**src/rtl/mips8_multicycle_ctrl.sv**
```systemverilog
// Main control FSM for the 8-bit multicycle MIPS datapath.
// Optional addi support is compiled in with `define MIPS8_ADDI_EN.
module mips8_multicycle_ctrl #(
    parameter int CNT_W = 16
) (
    input  logic             clock,
    input  logic             reset_n,
    input  logic [5:0]       op,
    input  logic             zero,
    output logic             memread,
    output logic             memwrite,
    output logic             iord,
    output logic [3:0]       irwrite,
    output logic             regdst,
    output logic             memtoreg,
    output logic             regwrite,
    output logic             alusrca,
    output logic [1:0]       alusrcb,
    output logic [1:0]       aluop,
    output logic [1:0]       pcsource,
    output logic             pcen,
    output logic             illegal_op,
    output logic [CNT_W-1:0] retired_count
);

    localparam logic [5:0] OP_LB   = 6'b100000;
    localparam logic [5:0] OP_SB   = 6'b101000;
    localparam logic [5:0] OP_RTYP = 6'b000000;
    localparam logic [5:0] OP_BEQ  = 6'b000100;
    localparam logic [5:0] OP_J    = 6'b000010;
`ifdef MIPS8_ADDI_EN
    localparam logic [5:0] OP_ADDI = 6'b001000;
`endif

    typedef enum logic [3:0] {
        S_IDLE    = 4'd0,
        S_FETCH1  = 4'd1,
        S_FETCH2  = 4'd2,
        S_FETCH3  = 4'd3,
        S_FETCH4  = 4'd4,
        S_DECODE  = 4'd5,
        S_MEMADR  = 4'd6,
        S_LBRD    = 4'd7,
        S_LBWR    = 4'd8,
        S_SBWR    = 4'd9,
        S_RTYPEEX = 4'd10,
        S_RTYPEWR = 4'd11,
        S_BEQEX   = 4'd12,
        S_JEX     = 4'd13,
        S_ADDIEX  = 4'd14,
        S_ADDIWR  = 4'd15
    } state_t;

    state_t state;
    state_t state_nxt;
    logic   pcwrite;
    logic   branch;
    logic   terminal;

    always_ff @(posedge clock or negedge reset_n) begin
        if (!reset_n) state <= S_IDLE;
        else          state <= state_nxt;
    end

    always_comb begin
        state_nxt = S_IDLE;
        case (state)
            S_IDLE:    state_nxt = S_FETCH1;
            S_FETCH1:  state_nxt = S_FETCH2;
            S_FETCH2:  state_nxt = S_FETCH3;
            S_FETCH3:  state_nxt = S_FETCH4;
            S_FETCH4:  state_nxt = S_DECODE;
            S_DECODE: begin
                unique case (1'b1)
                    (op == OP_LB),
                    (op == OP_SB):   state_nxt = S_MEMADR;
                    (op == OP_RTYP): state_nxt = S_RTYPEEX;
                    (op == OP_BEQ):  state_nxt = S_BEQEX;
                    (op == OP_J):    state_nxt = S_JEX;
`ifdef MIPS8_ADDI_EN
                    (op == OP_ADDI): state_nxt = S_ADDIEX;
`endif
                    default:         state_nxt = S_FETCH1;
                endcase
            end
            // op still comes from IR here, so lb/sb are split one cycle later
            S_MEMADR:  state_nxt = (op == OP_SB) ? S_SBWR : S_LBRD;
            S_LBRD:    state_nxt = S_LBWR;
            S_RTYPEEX: state_nxt = S_RTYPEWR;
            S_LBWR,
            S_SBWR,
            S_RTYPEWR,
            S_BEQEX,
            S_JEX:     state_nxt = S_FETCH1;
`ifdef MIPS8_ADDI_EN
            S_ADDIEX:  state_nxt = S_ADDIWR;
            S_ADDIWR:  state_nxt = S_FETCH1;
`endif
            default:   state_nxt = S_IDLE;
        endcase
    end

    always_comb begin
        memread    = 1'b0;
        memwrite   = 1'b0;
        iord       = 1'b0;
        irwrite    = 4'b0000;
        regdst     = 1'b0;
        memtoreg   = 1'b0;
        regwrite   = 1'b0;
        alusrca    = 1'b0;
        alusrcb    = 2'b00;
        aluop      = 2'b00;
        pcsource   = 2'b00;
        pcwrite    = 1'b0;
        branch     = 1'b0;
        illegal_op = 1'b0;
        terminal   = 1'b0;
        case (state)
            S_FETCH1, S_FETCH2, S_FETCH3, S_FETCH4: begin
                memread = 1'b1;
                alusrcb = 2'b01;
                pcwrite = 1'b1;
                case (state)
                    S_FETCH1: irwrite = 4'b0001;
                    S_FETCH2: irwrite = 4'b0010;
                    S_FETCH3: irwrite = 4'b0100;
                    default:  irwrite = 4'b1000;
                endcase
            end
            S_DECODE: begin
                alusrcb    = 2'b11;
                illegal_op = !((op == OP_LB) || (op == OP_SB) ||
                               (op == OP_RTYP) || (op == OP_BEQ) ||
`ifdef MIPS8_ADDI_EN
                               (op == OP_ADDI) ||
`endif
                               (op == OP_J));
            end
            S_MEMADR: begin
                alusrca = 1'b1;
                alusrcb = 2'b10;
            end
            S_LBRD: begin
                memread = 1'b1;
                iord    = 1'b1;
            end
            S_LBWR: begin
                regwrite = 1'b1;
                memtoreg = 1'b1;
                terminal = 1'b1;
            end
            S_SBWR: begin
                memwrite = 1'b1;
                iord     = 1'b1;
                terminal = 1'b1;
            end
            S_RTYPEEX: begin
                alusrca = 1'b1;
                aluop   = 2'b10;
            end
            S_RTYPEWR: begin
                regwrite = 1'b1;
                regdst   = 1'b1;
                terminal = 1'b1;
            end
            S_BEQEX: begin
                alusrca  = 1'b1;
                aluop    = 2'b01;
                branch   = 1'b1;
                pcsource = 2'b01;
                terminal = 1'b1;
            end
            S_JEX: begin
                pcwrite  = 1'b1;
                pcsource = 2'b10;
                terminal = 1'b1;
            end
`ifdef MIPS8_ADDI_EN
            S_ADDIEX: begin
                alusrca = 1'b1;
                alusrcb = 2'b10;
            end
            S_ADDIWR: begin
                regwrite = 1'b1;
                terminal = 1'b1;
            end
`endif
            default: ;
        endcase
    end

    assign pcen = pcwrite | (branch & zero);

    always_ff @(posedge clock or negedge reset_n) begin
        if (!reset_n)      retired_count <= '0;
        else if (terminal) retired_count <= retired_count + CNT_W'(1);
    end

endmodule

```
**config.mk**
```make
export PLATFORM = ihp-sg13g2
export DESIGN_NAME = mips8_multicycle_ctrl
export DESIGN_NICKNAME = d
export VERILOG_FILES = /design/src/rtl/mips8_multicycle_ctrl.sv
export SDC_FILE = /design/constraint.sdc
export NUM_CORES = 1
export LEC_CHECK = 0
export ABC_AREA = 1
export BUFFER_PORTS_ARGS = -buffer_cell sg13g2_buf_2
export CAP_MARGIN = 20
export CORE_MARGIN = 30
export CORE_UTILIZATION = 50
export DETAILED_ROUTE_END_ITERATION = 6
export PLACE_DENSITY = 0.8
export SLEW_MARGIN = 5
export SYNTH_ARGS = -nofsm -noshare
export SYNTH_HDL_FRONTEND = slang
export SYNTH_SLANG_ARGS = --single-unit
```
**constraint.sdc**
```tcl
create_clock -name clock -period 1.5 [get_ports clock]
set_input_delay 0 -clock clock [delete_from_list [all_inputs] [get_ports clock]]
set_output_delay 0 -clock clock [all_outputs]
set_load 0.02 [all_outputs]
```
==> results of run 1 <==
placed cells by master (no fill, tap or decap), drive strengths merged, types with 3 or more instances in the layout:
cell,count
buf,55
inv,26
nor2,23
dfrbpq,20
nand2,16
xnor2,8
nor3,8
nor2b,6
a21oi,6
o21ai,5
nand3,5
nand4,4
xor2,3
kinds of logic after synthesis:
kind of cell	count (synthesis)	synth area share [%]
compound gates	12	5.76
xor+xnor	11	8.05
buf+inv	27	7.59
flops	20	49.4
simple gates	67	29.2
final timing paths:
check | end | from | cells after the start | slack, ns
max in group asynchronous | retired_count[1] | reset_n | 2 | 1.17
worst min-delay path | retired_count[10] | reset_n | 1 | 0.03
worst max-delay path | retired_count[15] | retired_count[0] | 8 | 0.06
worst min register to register | retired_count[9] | retired_count[9] | 2 | 0.30
min in group clock | state[3] | op[3] | 3 | 0.05
worst max register to register | retired_count[15] | retired_count[0] | 8 | 0.06
routing by layer:
layer | wire (um) | share of wire, % | vias up
Metal1 | - | - | 551
Metal4 | 62 | 1.4 | 0
Metal3 | 2160 | 48 | 12
Metal2 | 2270 | 51 | 466
Metal5 | 0 | 0 | -
cell usage after synthesis (2+ instances only):
cell type,instances
nand2_1,14
nand3_1,5
nand4_1,4
o21ai_1,5
dfrbpq_1,20
nand2b_1,2
inv_1,25
a21oi_1,6
xnor2_1,8
xor2_1,3
nor2b_1,6
nand2_2,2
nor2_1,23
nor3_1,5
nor3_2,3
layout make-up:
cell class / instances / area [um^2] / share of cell area (%)
Timing Repair Buffer: 50 / 441 / 17.9
Inverter: 26 / 143 / 5.81
Multi-Input combinational cell: 90 / 853 / 34.6
Sequential cell: 20 / 985 / 39.9
Clock buffer: 5 / 45.4 / 1.84
power groups by stage:
stage,clock network [mW],registers [mW],logic (mW)
after floorplan,0,0.900,0.344
after global placement,0,0.885,0.592
after detailed placement,0,0.890,0.598
after CTS,0.176,0.877,0.601
after global routing,0.199,0.885,0.669
final,0.170,0.880,0.604
critical path: stages, from the launching register on:
cell	delay, ns
dfrbpq_2	0.21
nand2_2	0.07
nor3_2	0.12
nand4_1	0.18
nor3_2	0.16
nand3_1	0.14
nor3_2	0.19
nand3_1	0.13
xnor2_1	0.12
what timing repair did:
action | 4_1_cts | 5_1_grt
resized for setup | 0 | 3
setup buffers | 0 | 4
endpoints found under the setup margin | 0 | 3
state kept, by name, indices dropped and copies added, names as in the netlist:
| name | count |
|---|---|
| state | 4 |
| retired_count | 16 |
per-stage QoR:
step,TNS (ns),instance area (um^2),setup WS (ns)
floorplan,0,1980,0.114
global placement,0,2390,0.183
detailed placement,0,2390,0.0665
CTS,0,2430,0.0485
global route,-0.0113,2470,-0.0105
finish,0,2470,0.0566
==> flow_metrics.py, run 1 <==
metrics = {
    "placement": {
        "gp_congestion": 0.593,
        "place_inst": 182,
        "dp_hpwl_um": 3850,
        "port_buffers": 43,
    },
    "clock_tree": {
        "clk_latency_ns": 0.19,
        "postCtsHoldBufs": 0,
        "cts.htree.levels": 2,
        "cts.path.max_buffers": 2,
        "cts_tree": "done",
        "cts-buffers-inserted": 5,
        "path_clk_slew_ns": 0.06,
        "cts_sinks": 20,
        "cts-root-buf": "buf_2",
    },
    "timing": {
        "worstMarginPinSlew_ns": 0.254,
        "setup_viol": 0,
        "slew_violations": 0,
        "post-route-min-period_ns": 1.44,
        "holdWs_ns": 0.0301,
        "fmax_ghz": 0.693,
        "slew_headroom_pct": 89.9,
        "drv_fanout": 0,
        "fin_crit_sh_pct": 96.2,
        "hold_viol": 0,
        "skew_ns": 0.00763,
    },
    "global_route": {
        "use_metal2_pct": 9.37,
        "use_metal3_pct": 7.01,
        "grt_first_pass_wirelength_um": 6700,
        "busiest_layer": "Metal2",
        "grtUsageTotal_pct": 4.04,
        "grt_pass1_vias": 1043,
        "globalRoutemetal4Util_pct": 0,
        "antenna_found_initial": 0,
        "gr-total-overflow": 0,
        "grt_max_degree": 9,
    },
    "die": {
        "fp.dieH_um": 123,
        "core-area_um2": 3770,
        "rows": 16,
        "initial_core_util_pct": 52.5,
        "num_tap_cells": 0,
        "io_pins": 44,
        "die_w_um": 123,
        "dieArea_um2": 15100,
    },
    "synthesis": {
        "synth_area_um2": 1980,
        "synth_area_leaders": "dfrbpq_1 (49%), nor2_1 (8.4%), inv_1 (6.9%)",
        "synth_cells": 137,
        "synth_flop_cell": "dfrbpq_1",
        "avgSynthCellArea_um2": 14.5,
        "synth_top_area_cell": "dfrbpq_1",
        "yosysSeqAreaShare_pct": 49.4,
        "synth_seq_cells": 20,
        "yosys.cell_types.count": 21,
        "synthesis.nets": 146,
        "yosysWarnings": 1,
        "netlist.area_leader.share_pct": 49.4,
    },
    "critical_path": {
        "setup.worst_path.class": "register to register",
        "cp-start-kind": "register",
        "crit_fanout": 5,
        "worstPathRequired_ns": 1.57,
        "end_kind": "register",
        "cp.arrival_ns": 1.51,
    },
    "drt": {
        "dr.pass1.iters": 4,
        "drt_iter0_markers": 61,
        "route.detailed.drc": 0,
        "ant_nets": 0,
        "vias": 1029,
        "routed_wl_um": 4500,
        "vias_per_cell": 5.39,
        "post_drt_wl_per_cell_um": 23.5,
    },
    "layout": {
        "final_nets": 202,
        "fill_cells": 208,
        "instances_no_fill": 191,
        "antenna_cells": 0,
        "syn2layout_area_growth_pct": 24.4,
        "final_util_pct": 65.4,
        "layout-drive-gt1-share_pct": 29.8,
    },
    "min_path": {
        "worstHoldPathType": "input port to asynchronous set/reset pin",
    },
    "run": {
        "drv_cap": 0,
    },
    "power_and_ir_drop": {
        "total_power_mw": 1.65,
        "p_leak_nw": 92.6,
        "comb_power_share_pct": 36.5,
        "power_frac_clock_pct": 10.3,
        "vdd_ir_drop_max_mv": 4.93,
        "pwr-share-seq_pct": 53.2,
        "switching_share_pct": 32.3,
        "p_per_area_nw_per_um2": 670,
        "switchingPower_mw": 0.534,
        "p_int_mw": 1.12,
    },
    "outcome": {
        "outcome": "finished clean",
    },
}
No activity file was read; power rests on OpenSTA's default activity.
==> run 2, diff against run 1 <==
Settings changed: CORE_MARGIN 30 to not set, CTS_CLUSTER_SIZE set to 7.
==> run 2 against run 1 <==
Effect of this change: clock-buffer cell count unchanged; utilization increased by 0.34 points; register-to-register slack improved by 0.07 ns; global-route usage increased by 1.9 points; sequential share of layout area decreased by 0.35 points; wire length decreased by 12%; power decreased by 0.84%; sequential cell count unchanged; setup slack improved by 0.072 ns; die area decreased by 37%; via count increased by 2.1%; fmax increased by 5.2%.
==> flow_metrics.py, run 2 (synthesis gave the netlist of run 1 again) <==
metrics = {
    "layout": {
        "top_register": "retired_count",
        "layout-drive-gt1-share_pct": 28.6,
        "syn2layout_area_growth_pct": 25.1,
        "largestRegisters": "retired_count x16, state x4",
        "final_util_pct": 65.7,
        "fill_cells": 210,
        "layout_commonest_cell": "buf_2",
        "final_nets": 203,
        "antenna_cells": 0,
        "final_cell_mix": "buf_2 (48), inv_1 (25), nor2_1 (23)",
        "largest_reg_flops": 16,
    },
    "die": {
        "rows": 16,
        "initial_core_util_pct": 52.5,
        "die_w_um": 98.0,
        "io_pins": 44,
        "num_tap_cells": 0,
        "core-area_um2": 3770,
        "dieArea_um2": 9600,
        "fp.dieH_um": 98.0,
    },
    "drt": {
        "post_drt_wl_per_cell_um": 20.6,
        "route.detailed.drc": 0,
        "vias_per_cell": 5.47,
        "wl_metal4_um": 64,
        "dr.pass1.iters": 4,
        "drt_iter0_markers": 80,
        "route.metal3.wl_um": 1770,
        "wirelength_metal2_um": 2120,
        "ant_nets": 0,
        "routed_wl_um": 3960,
        "vias": 1051,
    },
    "clock_tree": {
        "cts_sinks": 20,
        "path_clk_slew_ns": 0.06,
        "cts.path.max_buffers": 2,
        "cts_tree": "done",
        "cts-buffers-inserted": 5,
        "cts-root-buf": "buf_2",
        "cts.htree.levels": 2,
        "clk_latency_ns": 0.19,
    },
    "timing": {
        "post-route-min-period_ns": 1.37,
        "holdWs_ns": 0.0567,
        "drv_fanout": 0,
        "slew_violations": 0,
        "hold_viol": 0,
        "slew_headroom_pct": 89.9,
        "layout_setup_ws_ns": 0.128,
        "setup_viol": 0,
        "fin_crit_sh_pct": 91.5,
        "skew_ns": 0.00577,
        "fmax_ghz": 0.729,
        "worstMarginPinSlew_ns": 0.253,
    },
    "critical_path": {
        "crit_slowest_cell": "dfrbpq_2",
        "cp.arrival_ns": 1.44,
        "cp-start-kind": "register",
        "worstPathRequired_ns": 1.57,
        "end_kind": "register",
        "setup.worst_path.class": "register to register",
        "critPathMaxStageDelay_ns": 0.22,
        "crit_chain": "nand2_2 -> nor3_2 -> nand4_1 -> nor3_2 -> nand3_1 -> nor3_2 -> buf_1 -> xor2_1",
        "crit_fanout": 5,
        "cp_common_cell": "nor3_2",
    },
    "power_and_ir_drop": {
        "pwr-share-seq_pct": 53.5,
        "switching_share_pct": 32.1,
        "vdd_ir_drop_max_mv": 5.65,
        "comb_power_share_pct": 36.0,
        "p_int_mw": 1.11,
        "p_per_area_nw_per_um2": 661,
        "p_leak_nw": 90.1,
        "switchingPower_mw": 0.526,
        "power_frac_clock_pct": 10.4,
    },
    "global_route": {
        "grt_first_pass_wirelength_um": 5950,
        "grt_max_degree": 9,
        "grtUsageTotal_pct": 5.90,
        "grt_pass1_vias": 1022,
        "gr-total-overflow": 0,
        "antenna_found_initial": 0,
    },
    "placement": {
        "port_buffers": 43,
        "gp_congestion": 0.557,
        "place_ws_ns": 0.113,
        "dp_hpwl_um": 3210,
    },
    "min_path": {
        "worstHoldPathType": "input port to register",
    },
    "outcome": {
        "outcome": "finished clean",
    },
    "run": {
        "drv_cap": 0,
    },
}
-- run 2: cell types whose count changed in the layout (fill, tap and decap cells not counted) --
cell           before  now
dlygate4sd3_1       0    1
dfrbpq_1           17   19
dfrbpq_2            3    1
-- run 2: stage by stage --
step	TNS, ns	instances	area (um^2)	total power [mW]
after detailed placement	0	182	2390	1.47
after global placement	0	182	2390	1.46
after CTS	0	187	2430	1.64
final	0	192	2480	1.64
after global routing	-0.0602	192	2480	1.73
after floorplan	0	137	1980	1.24
-- run 2: power by group through the flow --
| stage | clock network [mW] | registers [mW] | logic, mW |
|---|---|---|---|
| finish | 0.171 | 0.878 | 0.591 |
| global route | 0.202 | 0.883 | 0.640 |
| CTS | 0.176 | 0.875 | 0.589 |
| detailed placement | 0 | 0.887 | 0.587 |
| global placement | 0 | 0.884 | 0.578 |
| floorplan | 0 | 0.900 | 0.344 |
-- run 2: area by class of cell --
| cell class | instances | area (um^2) | area share, % |
|---|---|---|---|
| Sequential cell | 20 | 982 | 39.6 |
| Multi-Input combinational cell | 90 | 853 | 34.4 |
| Timing Repair Buffer | 51 | 457 | 18.4 |
| Inverter | 26 | 143 | 5.78 |
| Clock buffer | 5 | 45.4 | 1.83 |
-- run 2: metal layers --
metal   GRT usage (%)  vias up  part of all wire (%)
Metal5              0        -                     0
Metal4              0        0                   1.6
Metal3           9.21       16                    45
Metal2           15.2      482                    54
Metal1              -      553                     -
-- run 2: final timing paths --
| path | startpoint | to | slack, ns | depth (start not counted) |
|---|---|---|---|---|
| max | retired_count[0] | retired_count[12] | 0.13 | 8 |
| min | op[3] | state[3] | 0.06 | 3 |
| max reg2reg | retired_count[0] | retired_count[12] | 0.13 | 8 |
| min reg2reg | retired_count[6] | retired_count[6] | 0.30 | 1 |
| max in group asynchronous | reset_n | state[2] | 0.81 | 3 |
| min in group asynchronous | reset_n | retired_count[8] | 0.40 | 2 |
-- run 2: timing repair --
| action | CTS | global route |
|---|---|---|
| setup buffers | 0 | 4 |
| endpoints found under the hold margin | 0 | 4 |
| endpoints found under the setup margin | 0 | 4 |
| hold buffers | 0 | 1 |
| gates resized for setup | 0 | 1 |
-- run 2: critical path: cells and delay by family (launching register included) --
family,cells,cell delay [ns]
xor+xnor,1,0.10
buf+inv,1,0.12
simple gates,6,0.82
flops,1,0.22
==> run 3, diff against run 2 <==
Settings changed: ABC_AREA 1 to 0, CTS_CLUSTER_SIZE 7 to not set, PLACE_DENSITY 0.8 to 0.78.
==> run 3 against run 2 <==
Effect of this change: setup slack better by 0.074 ns; register-to-register slack better by 0.32 ns; critical path depth down 1; critical path type is now register to output pin; final cell count up 4.2%; fmax up 5.7%; worst hold slack worse by 0.036 ns; synthesized cell count up 11%; sequential cell count unchanged.
==> flow_metrics.py, run 3 <==
metrics = {
    "drt": {
        "routed_wl_um": 4460,
        "vias_per_cell": 5.91,
        "route.detailed.drc": 0,
        "dr.pass1.iters": 4,
        "vias": 1182,
        "ant_nets": 0,
        "post_drt_wl_per_cell_um": 22.3,
        "drt_iter0_markers": 122,
    },
    "placement": {
        "place_inst": 195,
        "gp_congestion": 0.518,
        "dp_hpwl_um": 3620,
        "port_buffers": 43,
        "placedInstanceArea_um2": 2660,
        "place_ws_ns": 0.424,
    },
    "synthesis": {
        "netlist.area_leader.share_pct": 42.0,
        "yosysWarnings": 1,
        "synth_flop_cell": "dfrbpq_1",
        "synthMuxAreaShare_pct": 0,
        "synth_top_area_cell": "dfrbpq_1",
        "synth_area_leaders": "dfrbpq_1 (42%), xnor2_1 (6.2%), xor2_1 (4.4%)",
        "synth_compound_area_share_pct": 10.0,
        "synth_most_common_cell": "dfrbpq_1",
        "synth_xor_area_share_pct": 10.6,
        "synth-simple-area-share_pct": 30.5,
        "synth_cells": 152,
        "synth.top_cells.by_count": "dfrbpq_1 (20), nor2_1 (13), nand2_1 (12), a21oi_1 (10), xnor2_1 (10)",
        "synthesis.nets": 161,
        "yosysSeqAreaShare_pct": 42.0,
        "synth_seq_cells": 20,
        "synth_comb_area_leader": "simple AND/OR/NAND/NOR gates",
        "avgSynthCellArea_um2": 15.3,
        "synth_area_um2": 2330,
        "yosys.cell_types.count": 30,
    },
    "timing": {
        "hold_viol": 0,
        "skew_ns": 0.00758,
        "drv_fanout": 0,
        "post-route-min-period_ns": 1.30,
        "layout_setup_ws_ns": 0.202,
        "worstMarginPinSlew_ns": 0.211,
        "finalSetupTns_ns": 0,
        "slew_violations": 0,
        "fmax_ghz": 0.770,
        "setup_viol": 0,
        "rsz0062_at_grt": "false",
        "fin_crit_sh_pct": 86.5,
        "slew_headroom_pct": 91.6,
    },
    "die": {
        "rows": 17,
        "fp.dieH_um": 103,
        "initial_core_util_pct": 53.6,
        "num_tap_cells": 0,
        "die_w_um": 103,
        "dieArea_um2": 10700,
        "core-area_um2": 4350,
        "io_pins": 44,
    },
    "layout": {
        "final_nets": 211,
        "final_cell_area_um2": 2710,
        "layout-drive-gt1-share_pct": 25.5,
        "largestRegisters": "retired_count x16, state x4",
        "largest_reg_flops": 16,
        "instances_no_fill": 200,
        "layout_commonest_cell": "buf_2",
        "top_register": "retired_count",
        "syn2layout_area_growth_pct": 16.1,
        "final_cell_mix": "buf_2 (48), dfrbpq_1 (20), nor2_1 (13)",
        "antenna_cells": 0,
    },
    "power_and_ir_drop": {
        "comb_power_share_pct": 42.5,
        "p_per_area_nw_per_um2": 699,
        "p_leak_nw": 117,
        "power_frac_clock_pct": 8.8,
        "pwr-share-seq_pct": 48.7,
        "switchingPower_mw": 0.661,
        "vdd_ir_drop_max_mv": 5.94,
        "switching_share_pct": 34.9,
        "p_int_mw": 1.23,
    },
    "critical_path": {
        "r2r_end": "retired_count[11]",
        "end_kind": "output pin",
        "r2r_cells": 4,
        "cp-start-kind": "register",
        "crit_fanout": 8,
        "worstPathRequired_ns": 1.50,
        "cp.arrival_ns": 1.30,
        "rrSetupSlack_ns": 0.45,
        "setup.worst_path.class": "register to output pin",
        "reg2reg_from": "retired_count[6]",
    },
    "global_route": {
        "use_metal3_pct": 7.91,
        "grt_max_degree": 9,
        "use_metal2_pct": 16.9,
        "grt_pass1_vias": 1115,
        "busiest_layer": "Metal2",
        "gr-total-overflow": 0,
        "grt_first_pass_wirelength_um": 6990,
        "grtUsageTotal_pct": 5.92,
        "antenna_found_initial": 0,
        "globalRoutemetal4Util_pct": 0.0919,
    },
    "clock_tree": {
        "cts_sinks": 20,
        "cts-buffers-inserted": 5,
        "clk_latency_ns": 0.19,
        "cts-root-buf": "buf_2",
        "cts_resized": 0,
        "postCtsHoldBufs": 0,
        "cts_tree": "done",
        "path_clk_slew_ns": 0.06,
        "cts.path.max_buffers": 2,
        "cts.htree.levels": 2,
        "cts_setup_buffers": 0,
    },
    "run": {
        "drv_cap": 0,
    },
    "min_path": {
        "worstHoldPathType": "input port to asynchronous set/reset pin",
    },
    "outcome": {
        "outcome": "finished clean",
    },
}
-- run 3: per-layer routing --
metal   routed length, um  up-vias
Metal5                  0        -
Metal4                181        0
Metal3               1700       47
Metal2               2580      503
Metal1                  -      632
-- run 3: critical path, cell delays in order, from the launching register on --
cell and delay [ns]:
dfrbpq_1 0.22, buf_1 0.19, buf_1 0.19, inv_1 0.14
a21oi_1 0.10, nand2_1 0.07, a22oi_1 0.09, buf_2 0.12
-- run 3: how the worst max path moves through the flow --
stage	startpoint	end	depth (start not counted)
global route	state[3]	pcen	7
CTS	state[3]	pcen	7
floorplan	retired_count[3]	retired_count[14]	5
finish	state[3]	pcen	7
global placement	state[3]	pcen	7
detailed placement	state[3]	pcen	7
-- run 3: through the flow --
stage	hold WS [ns]	utilization (%)	power, mW
floorplan	0.0970	-	1.51
global placement	0.222	61.2	1.72
detailed placement	0.226	61.2	1.74
CTS	0.0209	62.2	1.90
global route	0.00434	62.2	2.02
finish	0.0204	62.2	1.89
-- run 3: cell type report --
class,instances,area (um^2)
inverters,5,27.2
multi-input cells,117,1190
flip-flops and latches,20,980
clock buffers,5,45.4
fillers,232,1640
repair buffers,53,463
-- run 3: power groups by stage --
stage	clock, mW	combinational (mW)	sequential, mW
2_1_floorplan	0	0.587	0.926
3_3_place_gp	0	0.791	0.930
3_5_place_dp	0	0.806	0.936
4_1_cts	0.172	0.808	0.925
5_1_grt	0.199	0.887	0.936
6_report	0.166	0.804	0.922
-- run 3: logic make-up after synthesis --
logic type | Yosys count
xor+xnor | 17
buf+inv | 15
simple gates | 77
compound gates | 23
flops | 20
